File: config.mk
export PLATFORM = asap7
export DESIGN_NAME = jtag_bus_master
export DESIGN_NICKNAME = d
export VERILOG_FILES = /design/src/rtl/jtag_bus_pkg.sv /design/src/rtl/jtag_bus_timeout.sv /design/src/rtl/jtag_bus_master.sv
export SDC_FILE = /design/constraint.sdc
export NUM_CORES = 1
export LEC_CHECK = 0
export BUFFER_PORTS_ARGS = -buffer_cell BUFx4_ASAP7_75t_R
export CAP_MARGIN = 20
export CORE_MARGIN = 1.2
export CORE_UTILIZATION = 45
export CORNER = BC
export DETAILED_ROUTE_END_ITERATION = 6
export PLACE_DENSITY = 0.77
export SLEW_MARGIN = 20
export SYNTH_ARGS = -nofsm -noshare
export SYNTH_HDL_FRONTEND = slang
export SYNTH_SLANG_ARGS = --single-unit
File: constraint.sdc
# times in ps, capacitances in fF
create_clock -name clock -period 400 [get_ports clock]
set_input_delay 80 -clock clock [delete_from_list [all_inputs] [get_ports clock]]
set_output_delay 80 -clock clock [all_outputs]
set_load 2 [all_outputs]
File: src/rtl/jtag_bus_pkg.sv
// Shared types and widths for the JTAG chain1 bus master stage.
package jtag_bus_pkg;

    localparam int ADDR_W  = 32;
    localparam int BE_W    = 4;
    localparam int BURST_W = 8;
    localparam int TMO_W   = 10;

    typedef enum logic [2:0] {
        S_IDLE,
        S_REQUEST,
        S_BEGIN,
        S_READ,
        S_WRITE,
        S_ENDW,
        S_DONE,
        S_ERROR
    } state_t;

endpackage

File: src/rtl/jtag_bus_timeout.sv
// Slave-response watchdog: loadable down-counter that flags the last permitted stall cycle.
module jtag_bus_timeout
    import jtag_bus_pkg::*;
#(
    parameter int TIMEOUT_CYCLES = 1023
) (
    input  logic clock,
    input  logic reset,
    input  logic load,
    input  logic enable,
    output logic expired
);

    localparam logic [TMO_W-1:0] LOAD_VAL = TMO_W'(TIMEOUT_CYCLES);

    logic [TMO_W-1:0] count_q;

    always_ff @(posedge clock) begin
        if (reset || load) begin
            count_q <= LOAD_VAL;
        end else if (enable && (count_q != '0)) begin
            count_q <= count_q - TMO_W'(1);
        end
    end

    // Fires on the stall cycle that would bring the count to zero.
    assign expired = enable && (count_q <= TMO_W'(1));

endmodule

File: src/rtl/jtag_bus_master.sv
// Executes the command captured by JTAG chain1 as one Gecko5 bus burst through the ping-pong buffer.
//   state   | meaning
//   IDLE    | waiting for cmd_start
//   REQUEST | requesting the bus from the arbiter
//   BEGIN   | begin strobe with address/byte enables/burst size
//   READ    | storing slave read beats into the buffer
//   WRITE   | sending buffer words as write beats
//   ENDW    | master end-of-burst strobe (write end or timeout)
//   DONE    | one-cycle done pulse
//   ERROR   | bus error or timeout, sets sticky error
module jtag_bus_master
    import jtag_bus_pkg::*;
#(
    parameter int BUF_AW         = 8,
    parameter int TIMEOUT_CYCLES = 1023
) (
    input  logic               clock,
    input  logic               reset,
    input  logic               cmd_start,
    input  logic               cmd_read,
    input  logic [ADDR_W-1:0]  cmd_address,
    input  logic [BE_W-1:0]    cmd_byte_enables,
    input  logic [BURST_W-1:0] cmd_burst_size,
    output logic               buf_wr_en,
    output logic [BUF_AW-1:0]  buf_wr_addr,
    output logic [ADDR_W-1:0]  buf_wr_data,
    output logic [BUF_AW-1:0]  buf_rd_addr,
    input  logic [ADDR_W-1:0]  buf_rd_data,
    output logic               requestTransaction,
    input  logic               transactionGranted,
    output logic               beginTransactionOut,
    output logic [ADDR_W-1:0]  addressDataOut,
    output logic [BE_W-1:0]    byteEnablesOut,
    output logic [BURST_W-1:0] burstSizeOut,
    output logic               readNotWriteOut,
    output logic               dataValidOut,
    output logic               endTransactionOut,
    input  logic [ADDR_W-1:0]  addressDataIn,
    input  logic               dataValidIn,
    input  logic               endTransactionIn,
    input  logic               busyIn,
    input  logic               busErrorIn,
    output logic               busy,
    output logic               done,
    output logic               error
);

    state_t             state_q, state_nxt;
    logic               cmd_rd_q;
    logic [ADDR_W-1:0]  cmd_addr_q;
    logic [BE_W-1:0]    cmd_be_q;
    logic [BURST_W-1:0] cmd_burst_q;
    logic [BURST_W-1:0] beat_q;
    logic [BURST_W-1:0] beat_inc;
    logic               full_q;
    logic               timed_out_q;
    logic               error_q;
    logic               beat_adv;
    logic               tmo_load, tmo_en, tmo_expired;

    assign beat_inc = beat_q + BURST_W'(1);

    jtag_bus_timeout #(
        .TIMEOUT_CYCLES(TIMEOUT_CYCLES)
    ) u_timeout (
        .clock  (clock),
        .reset  (reset),
        .load   (tmo_load),
        .enable (tmo_en),
        .expired(tmo_expired)
    );

    always_comb begin
        tmo_load = 1'b1;
        tmo_en   = 1'b0;
        if (state_q == S_READ) begin
            tmo_en   = !dataValidIn && !endTransactionIn;
            tmo_load = !tmo_en;
        end else if (state_q == S_WRITE) begin
            tmo_en   = busyIn;
            tmo_load = !busyIn;
        end
    end

    always_ff @(posedge clock) begin
        if (reset) begin
            state_q     <= S_IDLE;
            cmd_rd_q    <= 1'b0;
            cmd_addr_q  <= '0;
            cmd_be_q    <= '0;
            cmd_burst_q <= '0;
            beat_q      <= '0;
            full_q      <= 1'b0;
            timed_out_q <= 1'b0;
            error_q     <= 1'b0;
        end else begin
            state_q <= state_nxt;
            if (state_q == S_IDLE && cmd_start) begin
                cmd_rd_q    <= cmd_read;
                cmd_addr_q  <= cmd_address & ~ADDR_W'(3);
                cmd_be_q    <= cmd_byte_enables;
                cmd_burst_q <= cmd_burst_size;
                error_q     <= 1'b0;
            end
            if (state_q == S_BEGIN) begin
                beat_q      <= '0;
                full_q      <= 1'b0;
                timed_out_q <= 1'b0;
            end
            if (beat_adv) begin
                beat_q <= beat_inc;
                // Marks the burst complete so surplus read beats are dropped without wrapping.
                if (beat_q == cmd_burst_q) full_q <= 1'b1;
            end
            if ((state_q == S_READ || state_q == S_WRITE) && state_nxt == S_ENDW && tmo_expired) begin
                timed_out_q <= 1'b1;
            end
            if (state_q == S_ERROR) error_q <= 1'b1;
        end
    end

    always_comb begin
        state_nxt           = state_q;
        beat_adv            = 1'b0;
        buf_wr_en           = 1'b0;
        buf_wr_addr         = '0;
        buf_wr_data         = '0;
        buf_rd_addr         = '0;
        requestTransaction  = 1'b0;
        beginTransactionOut = 1'b0;
        addressDataOut      = '0;
        byteEnablesOut      = '0;
        burstSizeOut        = '0;
        readNotWriteOut     = 1'b0;
        dataValidOut        = 1'b0;
        endTransactionOut   = 1'b0;
        unique case (state_q)
            S_IDLE: begin
                if (cmd_start) state_nxt = S_REQUEST;
            end
            S_REQUEST: begin
                requestTransaction = 1'b1;
                if (transactionGranted) state_nxt = S_BEGIN;
            end
            S_BEGIN: begin
                beginTransactionOut = 1'b1;
                addressDataOut      = cmd_addr_q;
                byteEnablesOut      = cmd_be_q;
                burstSizeOut        = cmd_burst_q;
                readNotWriteOut     = cmd_rd_q;
                if (busErrorIn)    state_nxt = S_ERROR;
                else if (cmd_rd_q) state_nxt = S_READ;
                else               state_nxt = S_WRITE;
            end
            S_READ: begin
                if (busErrorIn) begin
                    state_nxt = S_ERROR;
                end else begin
                    buf_wr_en = dataValidIn && !full_q;
                    beat_adv  = buf_wr_en;
                    if (buf_wr_en) begin
                        buf_wr_addr = BUF_AW'(beat_q);
                        buf_wr_data = addressDataIn;
                    end
                    if (endTransactionIn) state_nxt = S_DONE;
                    else if (tmo_expired) state_nxt = S_ENDW;
                end
            end
            S_WRITE: begin
                dataValidOut   = 1'b1;
                addressDataOut = buf_rd_data;
                // Next word is prefetched unless the slave stalls, which re-reads the current one.
                buf_rd_addr    = busyIn ? BUF_AW'(beat_q) : BUF_AW'(beat_inc);
                if (busErrorIn) begin
                    state_nxt = S_ERROR;
                end else if (!busyIn) begin
                    beat_adv = 1'b1;
                    if (beat_q == cmd_burst_q) state_nxt = S_ENDW;
                end else if (tmo_expired) begin
                    state_nxt = S_ENDW;
                end
            end
            S_ENDW: begin
                endTransactionOut = 1'b1;
                state_nxt = timed_out_q ? S_ERROR : S_DONE;
            end
            S_DONE:  state_nxt = S_IDLE;
            S_ERROR: state_nxt = S_IDLE;
            default: state_nxt = S_IDLE;
        endcase
    end

    assign busy  = (state_q != S_IDLE);
    assign done  = (state_q == S_DONE);
    assign error = error_q;

endmodule

==> results by group, run 1 <==
Clocking
  – TritonCTS Sinks: 67
  – CTS tree: done
  – H-Tree Depth: 3
  – Clock-pin slew on the worst setup and hold paths: 16 ps
  – CTS max path bufs: 2
  – Post-CTS sizing: 0
  – # hold bufs at CTS: 0
  – Cts bufs inserted: 9
  – Clock Latency Late Sink: 47 ps
  – Root Buffer Master: BUFx4
  – Post-CTS Setup Repair Bufs: 0

Cells and area
  – # diodes: 0
  – P&R area growth vs syn: 40.8%
  – Commonest non-fill, non-tap cell in the layout: BUFx4
  – Most frequent cells in the layout: BUFx4, DFFHQNx1, OA211x2
  – Final nets: ~790
  – Layout cell share with drive strength beyond 1: 55.0%

Yosys
  – Post-Synthesis Cells: ~500
  – Post-synthesis sequential area ratio: 33.2%
  – Yosys cell types: 29
  – Synthesized area per cell: around 0.12 um^2
  – Mapped cell area: approximately 59 um^2
  – Asr flop ratio synth: 0%
  – Yosys warns: 1
  – Mapped Nets: 605
  – Most used flip-flop cell after synthesis: DFFHQNx1
  – FF+latch count, synth: 67

Outcome
  – Status: completed

Timing
  – Tcrit/Tclk final: a little over 90%
  – Setup violators final: 0
  – Rel. slew slack: 63.0%
  – Hold Violations, Final: 0
  – Worst-Margin Slew: roughly 120 ps
  – Clock Skew: 2.69 ps
  – Setup_tns: 0 ps
  – Max Transition Viols Final: 0
  – RSZ-0062 raised after global routing: false
  – Max Clock Freq: 2.76 GHz
  – Tmin final: 362 ps
  – Minimum hold slack: 46.4 ps

Worst setup path
  – Worst reg2reg startpoint: state_q[2]
  – CP startpoint: beat_q[1]
  – Worst setup endpoint: buf_rd_addr[7]
  – Reg-to-Reg End: beat_q[5]
  – Worst R2R Path Depth: 6
  – Critical path launch point type: flop
  – Critical path endpoint category: primary output
  – CP Class: reg -> out
  – Worst Path Required: ~320 ps
  – Worst endpoint data arrival time: 282 ps
  – Crit-path max FO: 9
  – Register-to-register setup slack: 126 ps

Worst hold path
  – Hold crit path type: reg -> reg

Detailed routing
  – DRC viols: 0
  – Vias per cell: 6.87
  – DR WL M4: ~240 um
  – Remaining antenna violation count: 0
  – Detailed-route via count: ~5200
  – Drt wl/cell: approximately 2.1 um
  – Final wirelength: 1.58 mm
  – Wl on M2: 616 um
  – M3 wire len: ~660 um
  – Starting DRT DRC Count: 99
  – 1st-pass router iterations: 4

Floorplan
  – Die extent in x: 13.8 um
  – Core Area: 126 um^2
  – Top-Level Pins: roughly 220
  – Initial Utilization: between 40% and 50%
  – Area of the die: roughly 190 um^2
  – Num rows: 41
  – Die height: between 10 and 15 um

GRT
  – Gr usage total: 9.90%
  – Grt ovf: 0
  – First-pass GRT wire length: approximately 2.5 mm
  – Vias in the first global route: 4990
  – Largest net degree at the start of global routing: 48

Placement
  – GP Congestion: 0.542
  – HPWL after detailed placement: 1.23 mm
  – PortBufs: 215

Pwr
  – Pwr dens: 12800 nW/um^2
  – VDD IR max: 4.24 mV
  – Static Leak: 57.0 nW

Run
  – Max Cap Viol: 0
-- worst max-delay path, cell delays in order (launching register included) --
cell and delay [ps]:
DFFHQNx1 62, OR4x1 51, OR3x2 37, OR3x1 26
XOR2x2 26, AND2x4 13, BUFx4 18
-- how the worst min path moves through the flow --
stage	start	slack [ps]	cells after the start	endpoint
floorplan	timed_out_q	44	2	timed_out_q
global placement	timed_out_q	45	2	timed_out_q
detailed placement	timed_out_q	46	2	timed_out_q
CTS	timed_out_q	46	2	timed_out_q
global route	reset	47	2	timed_out_q
finish	timed_out_q	46	2	timed_out_q
-- flip-flops by register name (all words and copies together) (netlist names) --
signal / flops
beat_q: 8
cmd_burst_q: 8
timed_out_q: 1
state_q: 3
cmd_be_q: 4
error: 1
u_timeout.count_q: 10
full_q: 1
cmd_addr_q: 30
cmd_rd_q: 1
-- report_power, final --
part / total [mW] / switching [mW] / internal (mW)
clock: 0.262 / 0.0932 / 0.168
sequential: 0.365 / 0.0320 / 0.333
combinational: 0.435 / 0.206 / 0.228
total: 1.06 / 0.331 / 0.729
-- area by class of cell --
| cell class | count | area, um^2 |
|---|---|---|
| fill | 675 | 42.7 |
| multi-input combinational | 324 | 33.4 |
| timing repair buffer | 225 | 22.9 |
| sequential | 67 | 19.5 |
| clock buffer | 16 | 2.57 |
| tap | 82 | 2.39 |
| inverter | 48 | 2.13 |
-- synth_stat cells, types with 6 or more instances --
cell | instances | share of area, %
AND2x2 | 42 | 6.2
AND3x1 | 12 | 1.8
AND4x1 | 7 | 1.2
AO21x1 | 47 | 7.0
AO32x1 | 33 | 6.5
AOI21x1 | 6 | 1.2
BUFx2 | 45 | 5.6
DFFHQNx1 | 67 | 33
INVx1 | 46 | 3.4
NAND2x1 | 23 | 3.4
NOR2x1 | 30 | 4.5
OA211x2 | 52 | 10
OA21x2 | 10 | 1.7
OAI21x1 | 12 | 2.4
OR2x2 | 9 | 1.3
OR3x1 | 11 | 1.6
XOR2x2 | 11 | 3.0
-- routing by layer --
layer | vias up | GRT usage (%) | part of all wire (%)
M1 | 2088 | - | -
M5 | 0 | 3.75 | 4.6
M2 | 2678 | 21.8 | 39
M4 | 77 | 6.14 | 15
M3 | 395 | 17.3 | 41
M6 | 0 | 0 | 0
M7 | - | 0 | 0
-- stage by stage --
step | power (mW) | std cells | setup slack, ps | instance area (um^2) | util (%)
after global routing | 1.09 | 762 | 30.0 | 82.9 | 66.0
final | 1.06 | 762 | 37.6 | 82.9 | 66.0
after global placement | 0.802 | 746 | 90.4 | 80.3 | 64.0
after floorplan | 0.697 | 488 | 128 | 58.8 | -
after detailed placement | 0.808 | 746 | 89.0 | 80.3 | 64.0
after CTS | 1.06 | 762 | 37.2 | 82.9 | 66.0
-- kinds of logic after synthesis --
kind of cell,count (synthesis),share of synthesized area (%)
flops,67,33.2
xor+xnor,15,4.09
compound gates,163,30.1
buf+inv,97,10.1
simple gates,146,22.6
(Power assumes the default switching activity.)
==> run 2, diff against run 1 <==
--- a/config.mk
+++ b/config.mk
@@ -7,10 +7,10 @@
 export LEC_CHECK = 0
 export BUFFER_PORTS_ARGS = -buffer_cell BUFx4_ASAP7_75t_R
 export CAP_MARGIN = 20
-export CORE_MARGIN = 1.2
 export CORE_UTILIZATION = 45
 export CORNER = BC
 export DETAILED_ROUTE_END_ITERATION = 6
+export GPL_TIMING_DRIVEN = 0
 export PLACE_DENSITY = 0.77
 export SLEW_MARGIN = 20
 export SYNTH_ARGS = -nofsm -noshare
==> run 2 against run 1 <==
Against the previous run: clock power increased by 10%; non-clock buffer count increased by 38; clock skew decreased by 0.27 ps; critical path depth increased by 2; sequential power decreased by 1%; global-route usage increased by 0.86 points; fmax increased by 3.4%; highest routed layer unchanged; register-to-register slack improved by 61 ps; die area decreased by 5.7%; hold slack improved by 0.54 ps; clock-buffer cell count decreased by 2.
==> results by group, run 2 (synthesized netlist as in run 1, its figures left out) <==
Detailed routing
  – Vias per cell: between 6 and 7
  – Detailed-route via count: between 5000 and 6000
  – DRC viols: 0
  – DR WL M4: 261 um
  – 1st-pass router iterations: 4
  – Remaining antenna violation count: 0
  – Drt wl/cell: approximately 2.0 um
  – Starting DRT DRC Count: 132
  – Wl on M2: 593 um
  – M3 wire len: 691 um
  – Final wirelength: 1.60 mm

Pwr
  – Static Leak: 60.1 nW
  – VDD IR max: 4.13 mV
  – Pwr dens: 12900 nW/um^2

Worst setup path
  – CP Class: reg -> out
  – Top delay family on crit path: simple AND/OR/NAND/NOR gates
  – Critical path launch point type: flop
  – Critical path's slowest cell: DFFHQNx1
  – Worst endpoint data arrival time: between 200 and 300 ps
  – Worst Path Buf+Inv: 3
  – Critical path endpoint category: primary output
  – Crit-path cells: BUFx6f > OR4x1 > BUFx3 > OR3x2 > OR3x1 > XOR2x2 > AND2x4 > BUFx4
  – Worst Path Required: ~320 ps
  – Crit-path max FO: 9
  – Slowest cell delay on critical path: between 30 and 40 ps

Clocking
  – Root Buffer Master: BUFx4
  – Post-CTS sizing: 0
  – CTS tree: done
  – # hold bufs at CTS: 0
  – Clock Latency Late Sink: 47 ps
  – H-Tree Depth: 3
  – Cts bufs inserted: 9
  – TritonCTS Sinks: 67
  – Post-CTS Setup Repair Bufs: 0
  – Clock-pin slew on the worst setup and hold paths: 18 ps
  – CTS max path bufs: 2

Timing
  – Setup violators final: 0
  – Rel. slew slack: 82.4%
  – Hold Violations, Final: 0
  – Max Clock Freq: 2.85 GHz
  – RSZ-0062 raised after global routing: false
  – Tmin final: 350 ps
  – Max Transition Viols Final: 0
  – Worst setup margin: 49.6 ps
  – Setup_tns: 0 ps
  – Worst-Margin Slew: 56.5 ps
  – Clock Skew: 2.42 ps
  – Tcrit/Tclk final: 87.6%

GRT
  – M3 Use GR: between 10% and 20%
  – Routing usage on M4: 7.88%
  – First-pass GRT wire length: 2.52 mm
  – Vias in the first global route: 5168
  – GR peak layer: M2
  – Grt ovf: 0
  – Gr usage total: 10.8%
  – Largest net degree at the start of global routing: 13
  – Grt M2 use: 22.9%

Cells and area
  – Layout cell share with drive strength beyond 1: 57.4%
  – Finished Layout Cells: 802
  – Layout filler cell count: roughly 700
  – Commonest non-fill, non-tap cell in the layout: BUFx4
  – Multi-input logic area: 33.4 um^2
  – Final instance area: 86.0 um^2
  – Top reg by flops: cmd_addr_q
  – Largest register FFs: 30
  – Final core occ: 66.5%
  – Top flop regs: cmd_addr_q: 30 flops, u_timeout.count_q: 10 flops
  – Final nets: 830
  – Most frequent cells in the layout: BUFx4, DFFHQNx1, OA211x2
  – # diodes: 0
  – P&R area growth vs syn: 46.1%
  – Sequential Area: 19.5 um^2

Floorplan
  – Top-Level Pins: 218
  – Die height: 13.4 um
  – Die extent in x: 13.4 um
  – Area of the die: 180 um^2
  – Core Area: 129 um^2
  – Initial Utilization: 45.5%
  – Num rows: 42

Worst hold path
  – Hold crit path type: reg -> reg

Run
  – Max Cap Viol: 0

Placement
  – Dpl cells: 786
  – Placed Area: approximately 83 um^2
  – HPWL after detailed placement: roughly 1.3 mm
  – Pre-CTS setup slack: 91.9 ps
  – PortBufs: around 210
  – GP Congestion: between 0.5 and 0.6

Outcome
  – Status: completed
-- run 2: changes by cell type in the layout (fill, tap and decap cells not counted) --
| cell | before | now |
|---|---|---|
| BUFx6f | 1 | 3 |
| BUFx4 | 224 | 223 |
| BUFx24 | 2 | 3 |
| BUFx3 | 9 | 1 |
| INVx3 | 0 | 2 |
| BUFx2 | 1 | 45 |
| BUFx4f | 2 | 0 |
-- run 2: layer usage --
layer,vias to the layer above,part of all wire (%)
M7,-,0
M6,0,0
M5,0,3.6
M4,74,16
M3,427,43
M2,2789,37
M1,2164,-
-- run 2: path summary, 6_finish.rpt --
kind	from	to	slack (ps)	cells past startpoint
setup / recovery	beat_q[1]	buf_rd_addr[7]	50	8
hold / removal	timed_out_q	timed_out_q	47	2
setup reg to reg	state_q[1]	u_timeout.count_q[4]	187	6
hold reg to reg	timed_out_q	timed_out_q	47	2
-- run 2: layout make-up --
| type | count | area share [%] |
|---|---|---|
| clock inverter | 2 | 0.170 |
| clock buffer | 14 | 3.14 |
| sequential | 67 | 22.7 |
| multi-input combinational | 324 | 38.8 |
| buffer | 49 | 4.43 |
| tap | 84 | 2.85 |
| inverter | 48 | 2.48 |
| timing repair buffer | 214 | 25.4 |
-- run 2: metrics by stage --
stage | hold WS (ps) | total power, mW
6_report | 46.9 | 1.11
5_1_grt | 46.8 | 1.14
4_1_cts | 46.5 | 1.11
3_5_place_dp | 46.5 | 0.829
3_3_place_gp | 45.3 | 0.825
2_1_floorplan | 44.2 | 0.697
-- run 2: worst register-to-register path, stage delays in order (launching register included) --
cell and delay (ps):
DFFHQNx1 54, INVx1 37, AND4x1 28, BUFx2 22
OA211x2 29, XNOR2x2 27, OR2x2 16
-- run 2: power breakdown --
part / leakage (nW) / internal [mW] / switching (mW)
Combinational: 47.0 / 0.243 / 0.217
Sequential: 10.5 / 0.332 / 0.0289
Clock: 2.61 / 0.189 / 0.0998
